==> config.mk <==
export PLATFORM = asap7
export DESIGN_NAME = spi_master_param
export DESIGN_NICKNAME = d
export VERILOG_FILES = /design/src/rtl/spi_pkg.sv /design/src/rtl/spi_master_param_clk_div.sv /design/src/rtl/spi_master_param.sv
export SDC_FILE = /design/constraint.sdc
export NUM_CORES = 1
export LEC_CHECK = 0
export BUFFER_PORTS_ARGS = -buffer_cell BUFx2_ASAP7_75t_R
export CAP_MARGIN = 20
export CORE_MARGIN = 1
export CORE_UTILIZATION = 62
export CORNER = TC
export DETAILED_ROUTE_END_ITERATION = 7
export PLACE_DENSITY = 0.83
export SETUP_SLACK_MARGIN = 10.0
export SLEW_MARGIN = 20
export SYNTH_ARGS = -nofsm -noshare
export SYNTH_HDL_FRONTEND = slang
export SYNTH_SLANG_ARGS = --single-unit
==> constraint.sdc <==
# times in ps, capacitances in fF
create_clock -name clock_in -period 480 [get_ports clock_in]
set_input_delay 48 -clock clock_in [delete_from_list [all_inputs] [get_ports clock_in]]
set_output_delay 48 -clock clock_in [all_outputs]
set_load 5 [all_outputs]
==> src/rtl/spi_pkg.sv <==
// Shared types for the parametrised SPI master: FSM state, SPI mode pair and
// the chip-select index width helper.
package spi_pkg;

  typedef enum logic [1:0] {
    IDLE  = 2'd0,
    LEAD  = 2'd1,
    SHIFT = 2'd2,
    TRAIL = 2'd3
  } spi_state_e;

  typedef struct packed {
    logic cpol;
    logic cpha;
  } spi_mode_t;

  function automatic int spi_cs_w(input int num_cs);
    return (num_cs > 1) ? $clog2(num_cs) : 1;
  endfunction

endpackage

==> src/rtl/spi_master_param_clk_div.sv <==
// Half-period tick generator: one-cycle tick every CLK_DIV enabled cycles,
// phase realigned by restart so each transfer starts with a full half-period.
module spi_clk_div #(
  parameter int CLK_DIV = 2
) (
  input  logic clock_in,
  input  logic rs_n,
  input  logic enable_i,
  input  logic restart_i,
  output logic tick_o
);

  localparam int CW = (CLK_DIV > 1) ? $clog2(CLK_DIV) : 1;
  localparam logic [CW-1:0] LAST = CW'(CLK_DIV - 1);

  logic [CW-1:0] cnt_q;
  logic [CW-1:0] cnt_d;

  always_comb begin
    cnt_d = cnt_q;
    if (restart_i) begin
      cnt_d = '0;
    end else if (enable_i) begin
      cnt_d = (cnt_q == LAST) ? '0 : cnt_q + CW'(1);
    end
  end

  assign tick_o = enable_i && !restart_i && (cnt_q == LAST);

  always_ff @(posedge clock_in or negedge rs_n) begin
    if (!rs_n) begin
      cnt_q <= '0;
    end else begin
      cnt_q <= cnt_d;
    end
  end

endmodule

==> src/rtl/spi_master_param.sv <==
// Parametrised SPI master: start/busy/done handshake, runtime CPOL/CPHA,
// configurable width, bit order and chip-select count.
module spi_master_param
  import spi_pkg::*;
#(
  parameter int DATA_W    = 8,
  parameter int CLK_DIV   = 2,
  parameter int NUM_CS    = 1,
  parameter int MSB_FIRST = 1,
  localparam int CS_W     = spi_cs_w(NUM_CS)
) (
  input  logic              clock_in,
  input  logic              rs_n,
  input  logic              start,
  input  logic [DATA_W-1:0] tx_data,
  input  logic [CS_W-1:0]   cs_sel,
  input  logic              cpol,
  input  logic              cpha,
  input  logic              miso,
  output logic              sclk,
  output logic              mosi,
  output logic [NUM_CS-1:0] cs_n,
  output logic              busy,
  output logic              done,
  output logic [DATA_W-1:0] rx_data,
  output logic              led
);

  localparam int EDGES = 2 * DATA_W;
  localparam int EW    = $clog2(EDGES + 1);
  localparam logic [EW-1:0] LAST_EDGE = EW'(EDGES);

  spi_state_e        state_q;
  spi_mode_t         mode_q;
  logic [DATA_W-1:0] tx_q;
  logic [DATA_W-1:0] rx_q;
  logic [EW-1:0]     edge_q;
  logic              sclk_q;
  logic              mosi_q;
  logic [NUM_CS-1:0] cs_n_q;
  logic              busy_q;
  logic              done_q;
  logic [DATA_W-1:0] rx_data_q;
  logic              led_q;

  logic [EW-1:0]     edge_d;
  logic              tick;
  logic              sample_edge;
  logic              shift_edge;
  logic              tx_head;
  logic [DATA_W-1:0] tx_d;
  logic              in_head;
  logic [DATA_W-1:0] in_shift_d;
  logic [DATA_W-1:0] rx_d;
  logic [NUM_CS-1:0] cs_mask;

  spi_clk_div #(.CLK_DIV(CLK_DIV)) u_div (
    .clock_in  (clock_in),
    .rs_n      (rs_n),
    .enable_i  (state_q != IDLE),
    .restart_i (state_q == IDLE),
    .tick_o    (tick)
  );

  // Edge numbers are 1-based: odd edges are leading, even edges trailing.
  assign edge_d      = edge_q + EW'(1);
  assign sample_edge = edge_d[0] ^ mode_q.cpha;
  assign shift_edge  = !sample_edge && (edge_d != LAST_EDGE);

  always_comb begin
    if (MSB_FIRST != 0) begin
      tx_head    = tx_q[DATA_W-1];
      tx_d       = {tx_q[DATA_W-2:0], 1'b0};
      in_head    = tx_data[DATA_W-1];
      in_shift_d = {tx_data[DATA_W-2:0], 1'b0};
      rx_d       = {rx_q[DATA_W-2:0], miso};
    end else begin
      tx_head    = tx_q[0];
      tx_d       = {1'b0, tx_q[DATA_W-1:1]};
      in_head    = tx_data[0];
      in_shift_d = {1'b0, tx_data[DATA_W-1:1]};
      rx_d       = {miso, rx_q[DATA_W-1:1]};
    end
  end

  // Out-of-range selects leave every line deasserted.
  for (genvar gi = 0; gi < NUM_CS; gi++) begin : g_cs
    assign cs_mask[gi] = (cs_sel != CS_W'(gi));
  end

  always_ff @(posedge clock_in or negedge rs_n) begin
    if (!rs_n) begin
      state_q   <= IDLE;
      mode_q    <= '0;
      tx_q      <= '0;
      rx_q      <= '0;
      edge_q    <= '0;
      sclk_q    <= 1'b0;
      mosi_q    <= 1'b0;
      cs_n_q    <= '1;
      busy_q    <= 1'b0;
      done_q    <= 1'b0;
      rx_data_q <= '0;
      led_q     <= 1'b0;
    end else begin
      done_q <= 1'b0;
      case (state_q)
        IDLE: begin
          sclk_q <= mode_q.cpol;
          if (start) begin
            mode_q.cpol <= cpol;
            mode_q.cpha <= cpha;
            sclk_q      <= cpol;
            cs_n_q      <= cs_mask;
            busy_q      <= 1'b1;
            edge_q      <= '0;
            state_q     <= LEAD;
            // CPHA=0 needs the first bit on the wire before the leading edge.
            if (!cpha) begin
              mosi_q <= in_head;
              tx_q   <= in_shift_d;
            end else begin
              tx_q   <= tx_data;
            end
          end
        end
        LEAD: begin
          if (tick) state_q <= SHIFT;
        end
        SHIFT: begin
          if (tick) begin
            sclk_q <= ~sclk_q;
            edge_q <= edge_d;
            if (sample_edge) rx_q <= rx_d;
            if (shift_edge) begin
              mosi_q <= tx_head;
              tx_q   <= tx_d;
            end
            if (edge_d == LAST_EDGE) state_q <= TRAIL;
          end
        end
        TRAIL: begin
          if (tick) begin
            state_q   <= IDLE;
            cs_n_q    <= '1;
            busy_q    <= 1'b0;
            done_q    <= 1'b1;
            rx_data_q <= rx_q;
            led_q     <= ~led_q;
          end
        end
        default: state_q <= IDLE;
      endcase
    end
  end

  assign sclk    = sclk_q;
  assign mosi    = mosi_q;
  assign cs_n    = cs_n_q;
  assign busy    = busy_q;
  assign done    = done_q;
  assign rx_data = rx_data_q;
  assign led     = led_q;

endmodule

==> impl_metrics.yaml, run 1 <==
status:
  status: "finished clean"
power:
  pwr-share-clk_pct: 11.5
  combPwrFrac_pct: 48.6
  switchingPower_uw: 198.1
  vdd_drop_max_mv: 2.614
  power.leakage_uw: 0.02224
  pwr_density_cell_nw_per_um2: 14170
  power_frac_seq_pct: 39.8
  p_total_uw: 498.6
  internal_power_uw: 300.5
  switching_share_pct: 39.73
worst_setup_path:
  endpoint: "tx_q[2]"
  crit_cells: 4
  worst_r2r_path_depth: 4
  arrival_ps: 349
  crit_start: "state_q[0]"
  cp.required_ps: 518
  path_cells: "INVx1, OR3x2, OAI21x1, AO21x1"
  crit_family: "flip-flops"
  slowest_stage: "DFFASRHQNx1"
  worstPathMaxFanout: 14
  worstReg2RegEnd: "tx_q[2]"
  crit_path_max_incr_delay_ps: 99
  reg2reg_slack_ps: 168
  start_kind: "flop"
  critical_path_class: "reg2reg"
  cp-end-kind: "flop"
  reg2reg_from: "state_q[0]"
  worst-path-buf-inv: 1
drt:
  ant_nets: 0
  wire_per_inst_um: 1.568
  wirelength_um: 505
  drc_errors: 0
  drt_iter0_markers: 56
  drt-vias-per-instance: 6.335
  drtPass1Iterations: 2
  vias: 2040
synth:
  ys_types: 29
  synthTopCellsByArea: "DFFASRHQNx1, AO21x1, OA21x2, AND2x2, INVx1"
  synth-warning-count: 1
  synth-adder-area-share_pct: 0
  synth_seq_cells: 40
  synthSimpleGateAreaFrac_pct: 17.11
  synth_compound_area_share_pct: 23.63
  synth_top_area_share_pct: 50.56
  ys_seq_area_share_pct: 50.56
  synth_xor_area_share_pct: 1.653
  netlist_area_sq_um: 29.99
  synthCells: 206
  synth.largest_area_cell: "DFFASRHQNx1"
  synth_comb_area_leader: "compound AO/OA/AOI/OAI gates"
  synth.avg_cell_area_sq_um: 0.1456
floorplanning:
  initial_core_util_pct: 64.28
  fp.coreArea_sq_um: 46.66
  die_w_um: 8.955
  row_count: 25
  die_h_um: 8.955
  dieArea_sq_um: 80.19
  pin_count: 29
sta:
  rsz0062_at_grt: "false"
  skew_ps: 4.957
  slew-limit-headroom_pct: 46.71
  fmax_ghz: 3.209
  final.setup.tns_ps: 0
  fin_crit_ps: 311.6
  finalSetupViolCount: 0
  final-hold-violation-count: 0
  fin_ws_ps: 168.4
  worstMarginPinSlew_ps: 170.5
  finalCritPeriodShare_pct: 64.92
  slew_viol_final: 0
placed_design:
  dp_hpwl_um: 380.9
  dpl_worst_slack_ps: 176.6
  routabilityCongestion: 0.4980
  io_buffers: 28
clock_tree:
  root_buffer: "BUFx2"
  insertion_delay_ps: 54
  clk_pin_slew_ps: 36
  postCtsSetupBuffers: 0
  cts.sinks: 40
  cts_buffer_depth: 2
  cts_hold_buf: 0
  cts_tree: "done"
  cts-resized-gates: 0
  cts-buffers-inserted: 5
  h-tree-depth: 2
global_route:
  grt_max_degree: 41
  grt_pass1_wl_um: 846
  grt.overflow.total: 0
  grt_util_all_layers_pct: 8.437
  grt_pass1_vias: 1823
layout:
  final_util_pct: 75.44
  syn2layout_area_growth_pct: 17.36
  drive_above_1_share_pct: 31.62
  layout.nets: 286
  num-fill-cells: 258
  n_antenna_cell: 0
flow_run:
  maxCapViolCount: 0
hold_path:
  hold_path.class: "in2reg"
[kinds of logic after synthesis]
group / after synthesis
buffers and inverters: 38
DFF: 40
and+or+nand+nor: 57
AOI/OAI and AO/OA: 67
xor gates and xnor gates: 3
other: 1
[worst min path at each step]
stage,from,to,cells past startpoint
3_3_place_gp,tx_q[0],tx_q[0],1
6_report,miso,rx_q[0],2
2_1_floorplan,rs_n,cs_n,0
4_1_cts,miso,rx_q[0],2
5_1_grt,miso,rx_q[0],2
3_5_place_dp,tx_q[0],tx_q[0],1
[power groups by stage]
stage / Sequential (uW) / Combinational, uW / Clock (uW)
3_3_place_gp: 201 / 240 / 0
3_5_place_dp: 202 / 242 / 0
5_1_grt: 202 / 253 / 60.6
4_1_cts: 199 / 242 / 57.7
2_1_floorplan: 190 / 219 / 0
6_report: 199 / 242 / 57.5
[flip-flops by register name (all words and copies together) (netlist names)]
register     cells
tx_q             8
rx_q             8
edge_q           5
sclk             1
done             1
u_div.cnt_q      1
mosi             1
state_q          2
mode_q           2
led              1
busy             1
cs_n             1
rx_data          8
[through the flow]
step	std cells	cell area, sq um	hold WS [ps]
floorplan	245	31.70	21.33
global placement	314	34.41	58.84
detailed placement	314	34.41	59.62
CTS	322	35.20	6.735
global route	322	35.20	3.185
finish	322	35.20	7.710
[synth_stat cells]
cell / number
NAND2x1: 11
OA21x2: 19
OR4x1: 2
AND3x1: 7
AO22x1: 3
XOR2x2: 1
OR5x1: 1
XNOR2x2: 1
AOI221x1: 1
BUFx2: 6
TIEHIx1: 1
BUFx3: 1
BUFx4f: 1
AND2x2: 18
NAND3x1: 1
OA211x2: 8
NOR2x1: 7
AOI21x1: 8
BUFx6f: 1
OR2x2: 1
OR3x1: 8
INVx1: 28
DFFASRHQNx1: 40
OAI21x1: 2
AOI211x1: 2
XNOR2x1: 1
AO21x1: 24
OR3x2: 1
INVx2: 1
[routing by layer]
layer	vias to the layer above	routed length, um	track usage (%)
M6	0	0	0
M4	24	72	3.305
M3	155	236	15.17
M5	0	16	2.582
M7	-	0	0
M1	773	-	-
M2	1088	180	20.67
[final cells by class]
cell class	count	area, sq um	share of cell area, %
clock inverters	1	0.07290	0.2071
tie cells	40	1.750	4.971
well taps	50	1.458	4.143
flip-flops and latches	40	15.16	43.08
inverters	29	1.283	3.645
clock buffers	7	0.7144	2.030
repair buffers	28	2.041	5.800
multi-input cells	127	12.71	36.12
[layout by cell type, fill, tap and decap left out]
cell | netlist | routed
OR2x2 | 1 | 1
NAND3x1 | 1 | 1
AND3x1 | 7 | 7
OR4x1 | 2 | 2
OR3x1 | 8 | 8
OR3x2 | 1 | 1
NAND2x1 | 11 | 11
XNOR2x1 | 1 | 1
XOR2x2 | 1 | 1
BUFx2 | 6 | 33
OR5x1 | 1 | 1
DFFASRHQNx1 | 40 | 40
OAI21x1 | 2 | 2
OA21x2 | 19 | 19
INVx2 | 1 | 1
TIEHIx1 | 1 | 40
AO22x1 | 3 | 3
OA211x2 | 8 | 8
AOI21x1 | 8 | 8
XNOR2x2 | 1 | 1
BUFx8 | 0 | 2
AOI221x1 | 1 | 1
INVx1 | 28 | 28
INVx3 | 0 | 1
AND2x2 | 18 | 18
AOI211x1 | 2 | 2
NOR2x1 | 7 | 7
AO21x1 | 24 | 24
No activity file was read; power rests on OpenSTA's default activity.
==> run 2: changes to the inputs <==
- CORE_UTILIZATION: 62 -> 52
- PLACE_DENSITY: 0.83 -> 0.74
- clock period: 480 -> 250 ps (I/O delays scaled with it)
==> impl_metrics.yaml, run 2 (synthesis gave the netlist of run 1 again) <==
status:
  status: "finished clean"
layout:
  layout.nets: 305
  syn2layout_area_growth_pct: 23.77
  seq_area_sq_um: 15.16
  n_antenna_cell: 0
  multi_input_area_sq_um: 13.17
  drive_above_1_share_pct: 36.55
  final_cell_mix: "DFFASRHQNx1, TIEHIx1, BUFx2"
  num-fill-cells: 311
worst_setup_path:
  cp.required_ps: 283
  worstPathMaxFanout: 5
  start_kind: "flop"
  cp-end-kind: "flop"
  arrival_ps: 272
  critical_path_class: "reg2reg"
clock_tree:
  cts_tree: "done"
  root_buffer: "BUFx2"
  cts-buffers-inserted: 5
  clk_pin_slew_ps: 37
  cts_buffer_depth: 2
  insertion_delay_ps: 54
  cts.sinks: 40
  h-tree-depth: 2
drt:
  drt-vias-per-instance: 6.145
  vias: 2114
  drc_errors: 0
  wire_per_inst_um: 1.555
  ant_nets: 0
  drtPass1Iterations: 4
  wirelength_um: 535
  drt_iter0_markers: 44
power:
  pwr_density_cell_nw_per_um2: 26880
  vdd_drop_max_mv: 5.905
  power.leakage_uw: 0.02455
floorplanning:
  pin_count: 29
  initial_core_util_pct: 54.42
  die_w_um: 9.594
  die_h_um: 9.594
  fp.coreArea_sq_um: 55.11
  dieArea_sq_um: 92.04
  row_count: 27
sta:
  finalSetupViolCount: 0
  slew-limit-headroom_pct: 59.07
  slew_viol_final: 0
  fmax_ghz: 4.194
  finalCritPeriodShare_pct: 95.38
  hold_ws_ps: 2.013
  final-hold-violation-count: 0
  worstMarginPinSlew_ps: 131.0
  rsz0062_at_grt: "true"
  skew_ps: 5.742
  final.setup.tns_ps: 0
  fin_crit_ps: 238.5
global_route:
  grt_util_all_layers_pct: 7.790
  grt_pass1_wl_um: 894
  grt_max_degree: 30
  grt.overflow.total: 0
  grt_pass1_vias: 1941
placed_design:
  io_buffers: 28
  dp_hpwl_um: 392.6
  routabilityCongestion: 0.5305
flow_run:
  maxCapViolCount: 0
hold_path:
  hold_path.class: "in2reg"
==> run 2: through the flow <==
stage          setup slack, ps  cells  area [sq um]  utilization [%]  power [uW]
2_1_floorplan            11.07    245         31.70                -       786.3
3_3_place_gp             8.402    327         35.37            64.18       869.5
3_5_place_dp             3.766    327         35.37            64.18       877.9
4_1_cts                  10.47    340         36.71            66.61       984.4
5_1_grt                  7.101    344         37.12            67.35        1032
6_report                 11.54    344         37.12            67.35       997.7
==> run 2: layer usage <==
metal  track usage [%]  wire (um)  part of all wire, %  vias up
M1                   -          -                    -      812
M4               2.692         63                   12       21
M6                   0          0                    0        0
M7                   0          0                    0        -
M5               2.573         17                  3.2        0
M3               14.64        257                   48      131
M2               18.52        195                   36     1150
==> run 2: timing repair <==
| action | in CTS | in global routing |
|---|---|---|
| endpoints found under the setup margin | 10 | 23 |
| hold buffers | 4 | 2 |
| pin swaps | 2 | 7 |
| cloned | 2 | 0 |
| gates resized for setup | 2 | 3 |
| setup buffers | 0 | 2 |
| endpoints found under the hold margin | 30 | 3 |
==> run 2: report_power, final <==
group          internal [uW]  leakage, uW  total (uW)  switching [uW]
combinational            254       0.0167         539             285
sequential               307      0.00706         359            52.0
clock                   39.1     0.000750        99.1            60.0
total                    600       0.0246         998             397
==> run 2: worst max-delay path: stages, from the launching register on <==
cell and delay, ps:
DFFASRHQNx1 82, XNOR2x1 37, OR3x2 48, OA211x2 36, AOI211x1 15
==> run 2: path summary, 6_finish.rpt <==
kind,startpoint,endpoint,slack (ps),cells after the start
max in group asynchronous,rs_n,tx_q[4],151,4
worst min-delay path,tx_data[0],tx_q[0],2,4
min in group asynchronous,rs_n,rx_data[2],13,3
worst min register to register,tx_q[0],tx_q[0],58,1
worst max register to register,edge_q[0],mosi,12,4
worst max-delay path,edge_q[0],mosi,12,4
==> run 2: area by class of cell <==
| type | count | share of cell area [%] |
|---|---|---|
| clock buffers | 6 | 1.532 |
| clock inverters | 1 | 0.2357 |
| inverters | 29 | 3.535 |
| multi-input cells | 129 | 35.47 |
| flip-flops and latches | 40 | 40.85 |
| well taps | 54 | 4.242 |
| tie cells | 40 | 4.713 |
| repair buffers | 45 | 9.427 |
==> run 3: changes to the inputs <==
- ABC_CLOCK_PERIOD_IN_PS: not set -> 250
- CORE_MARGIN: 1 -> 2
==> impl_metrics.yaml, run 3 (synthesis gave the netlist of run 1 again) <==
layout:
  layout.nets: 306
  fin_cells: 346
  layout_commonest_cell: "BUFx2"
  n_antenna_cell: 0
  syn2layout_area_growth_pct: 24.16
  final_cell_mix: "BUFx2, DFFASRHQNx1, TIEHIx1"
  drive_above_1_share_pct: 36.30
clock_tree:
  clk_pin_slew_ps: 39
  h-tree-depth: 2
  root_buffer: "BUFx2"
  cts_buffer_depth: 2
  insertion_delay_ps: 55
  cts-buffers-inserted: 5
  cts.sinks: 40
  postCtsSetupBuffers: 0
  cts_tree: "done"
sta:
  final-hold-violation-count: 0
  skew_ps: 6.150
  slew_viol_final: 0
  finalSetupViolCount: 0
  rsz0062_at_grt: "false"
  fin_crit_ps: 233.6
  fmax_ghz: 4.281
  slew-limit-headroom_pct: 75.07
  finalCritPeriodShare_pct: 93.43
  final.setup.tns_ps: 0
  worstMarginPinSlew_ps: 79.77
power:
  switching_share_pct: 40.51
  internal_power_uw: 590.2
  pwr_density_cell_nw_per_um2: 26640
  pwr-share-clk_pct: 10.5
  power_frac_seq_pct: 36.5
  power.leakage_uw: 0.02452
  vdd_drop_max_mv: 5.364
  switchingPower_uw: 401.9
  combPwrFrac_pct: 53.1
drt:
  drt-vias-per-instance: 6.387
  drtPass1Iterations: 4
  dr_wl_m3_um: 261
  drc_errors: 0
  vias: 2210
  wl_m4_um: 68
  wirelength_um: 579
  ant_nets: 0
  drt_iter0_markers: 58
  wire_per_inst_um: 1.673
  wl_m2_um: 232
global_route:
  grt_max_degree: 25
  grt.overflow.total: 0
  grt_pass1_vias: 1927
  grt_pass1_wl_um: 932
  grt_util_all_layers_pct: 5.174
floorplanning:
  die_h_um: 11.59
  pin_count: 29
  dieArea_sq_um: 134.4
  die_w_um: 11.59
  fp.coreArea_sq_um: 54.72
  initial_core_util_pct: 54.81
  row_count: 27
hold_path:
  hp-start: "tx_data[0]"
  hold_path.class: "in2reg"
worst_setup_path:
  crit_family: "flip-flops"
  cp-end-kind: "flop"
  worstPathMaxFanout: 5
  path_cells: "XNOR2x1, OR3x2, OA211x2, AOI211x1"
  crit_path_max_incr_delay_ps: 78
  worst-path-buf-inv: 0
  critical_path_class: "reg2reg"
  slowest_stage: "DFFASRHQNx1"
  start_kind: "flop"
  crit_start: "mode_q[0]"
  arrival_ps: 269
  cp.required_ps: 286
  reg2reg_from: "mode_q[0]"
placed_design:
  io_buffers: 28
  dp_cells: 326
  routabilityCongestion: 0.5696
  dp_hpwl_um: 431.6
flow_run:
  maxCapViolCount: 0
status:
  status: "finished clean"
==> run 3: cell count changes in the layout (fill, tap and decap cells not counted), sizes merged <==
cell,previous run,this run
INV,30,31
BUF,51,52
==> run 3: stage by stage <==
stage / area (sq um) / hold WS [ps] / utilization [%] / setup slack [ps] / power [uW]
global placement: 35.34 / 36.42 / 64.59 / 9.077 / 874.3
floorplan: 31.70 / -1.668 / - / 11.07 / 786.3
global route: 37.24 / 2.776 / 68.05 / 10.32 / 1028
detailed placement: 35.34 / 36.95 / 64.59 / 9.313 / 878.6
finish: 37.24 / 2.376 / 68.05 / 16.43 / 992.2
CTS: 36.89 / 1.069 / 67.41 / 11.14 / 985.3
==> run 3: power by group through the flow <==
stage	Combinational [uW]	Sequential (uW)	Clock, uW
after CTS	520	361	104
after detailed placement	510	369	0
final	526	362	104
after global routing	551	367	110
after floorplan	421	365	0
after global placement	508	367	0
==> run 3: repair_timing <==
item                                    4_1_cts  5_1_grt
endpoints found under the hold margin        19        3
hold buffers                                  7        3
resized for setup                             3        2
pin swaps                                     1        1
gates cloned                                  1        1
endpoints found under the setup margin       18       24
==> run 3: worst reg2reg max path, stage delays in order, from the launching register on <==
cell and delay [ps]:
DFFASRHQNx1 78, XNOR2x1 38, OR3x2 49, OA211x2 37, AOI211x1 15
==> run 3: final timing paths <==
path | to | slack, ps | cells after the start
min in group asynchronous | edge_q[3] | 5 | 4
max in group asynchronous | cs_n | 185 | 4
worst min-delay path | tx_q[0] | 2 | 4
worst max-delay path | mosi | 16 | 4
worst min register to register | rx_q[7] | 57 | 1
worst max register to register | mosi | 16 | 4
==> run 3: layer usage <==
layer / GRT usage [%] / part of all wire (%) / up-vias
M7: 0 / 0 / -
M1: - / - / 816
M6: 0 / 0 / 0
M2: 13.12 / 40 / 1218
M4: 1.820 / 12 / 28
M5: 1.115 / 2.9 / 0
M3: 9.283 / 45 / 148
==> run 3: cell type report <==
class / count / area, sq um
fill: 312 / 17.48
sequential: 40 / 15.16
multi-input combinational: 129 / 13.11
timing repair buffer: 46 / 3.616
tie: 40 / 1.750
tap: 54 / 1.575
inverter: 29 / 1.312
clock buffer: 6 / 0.5395
clock inverter: 2 / 0.1750
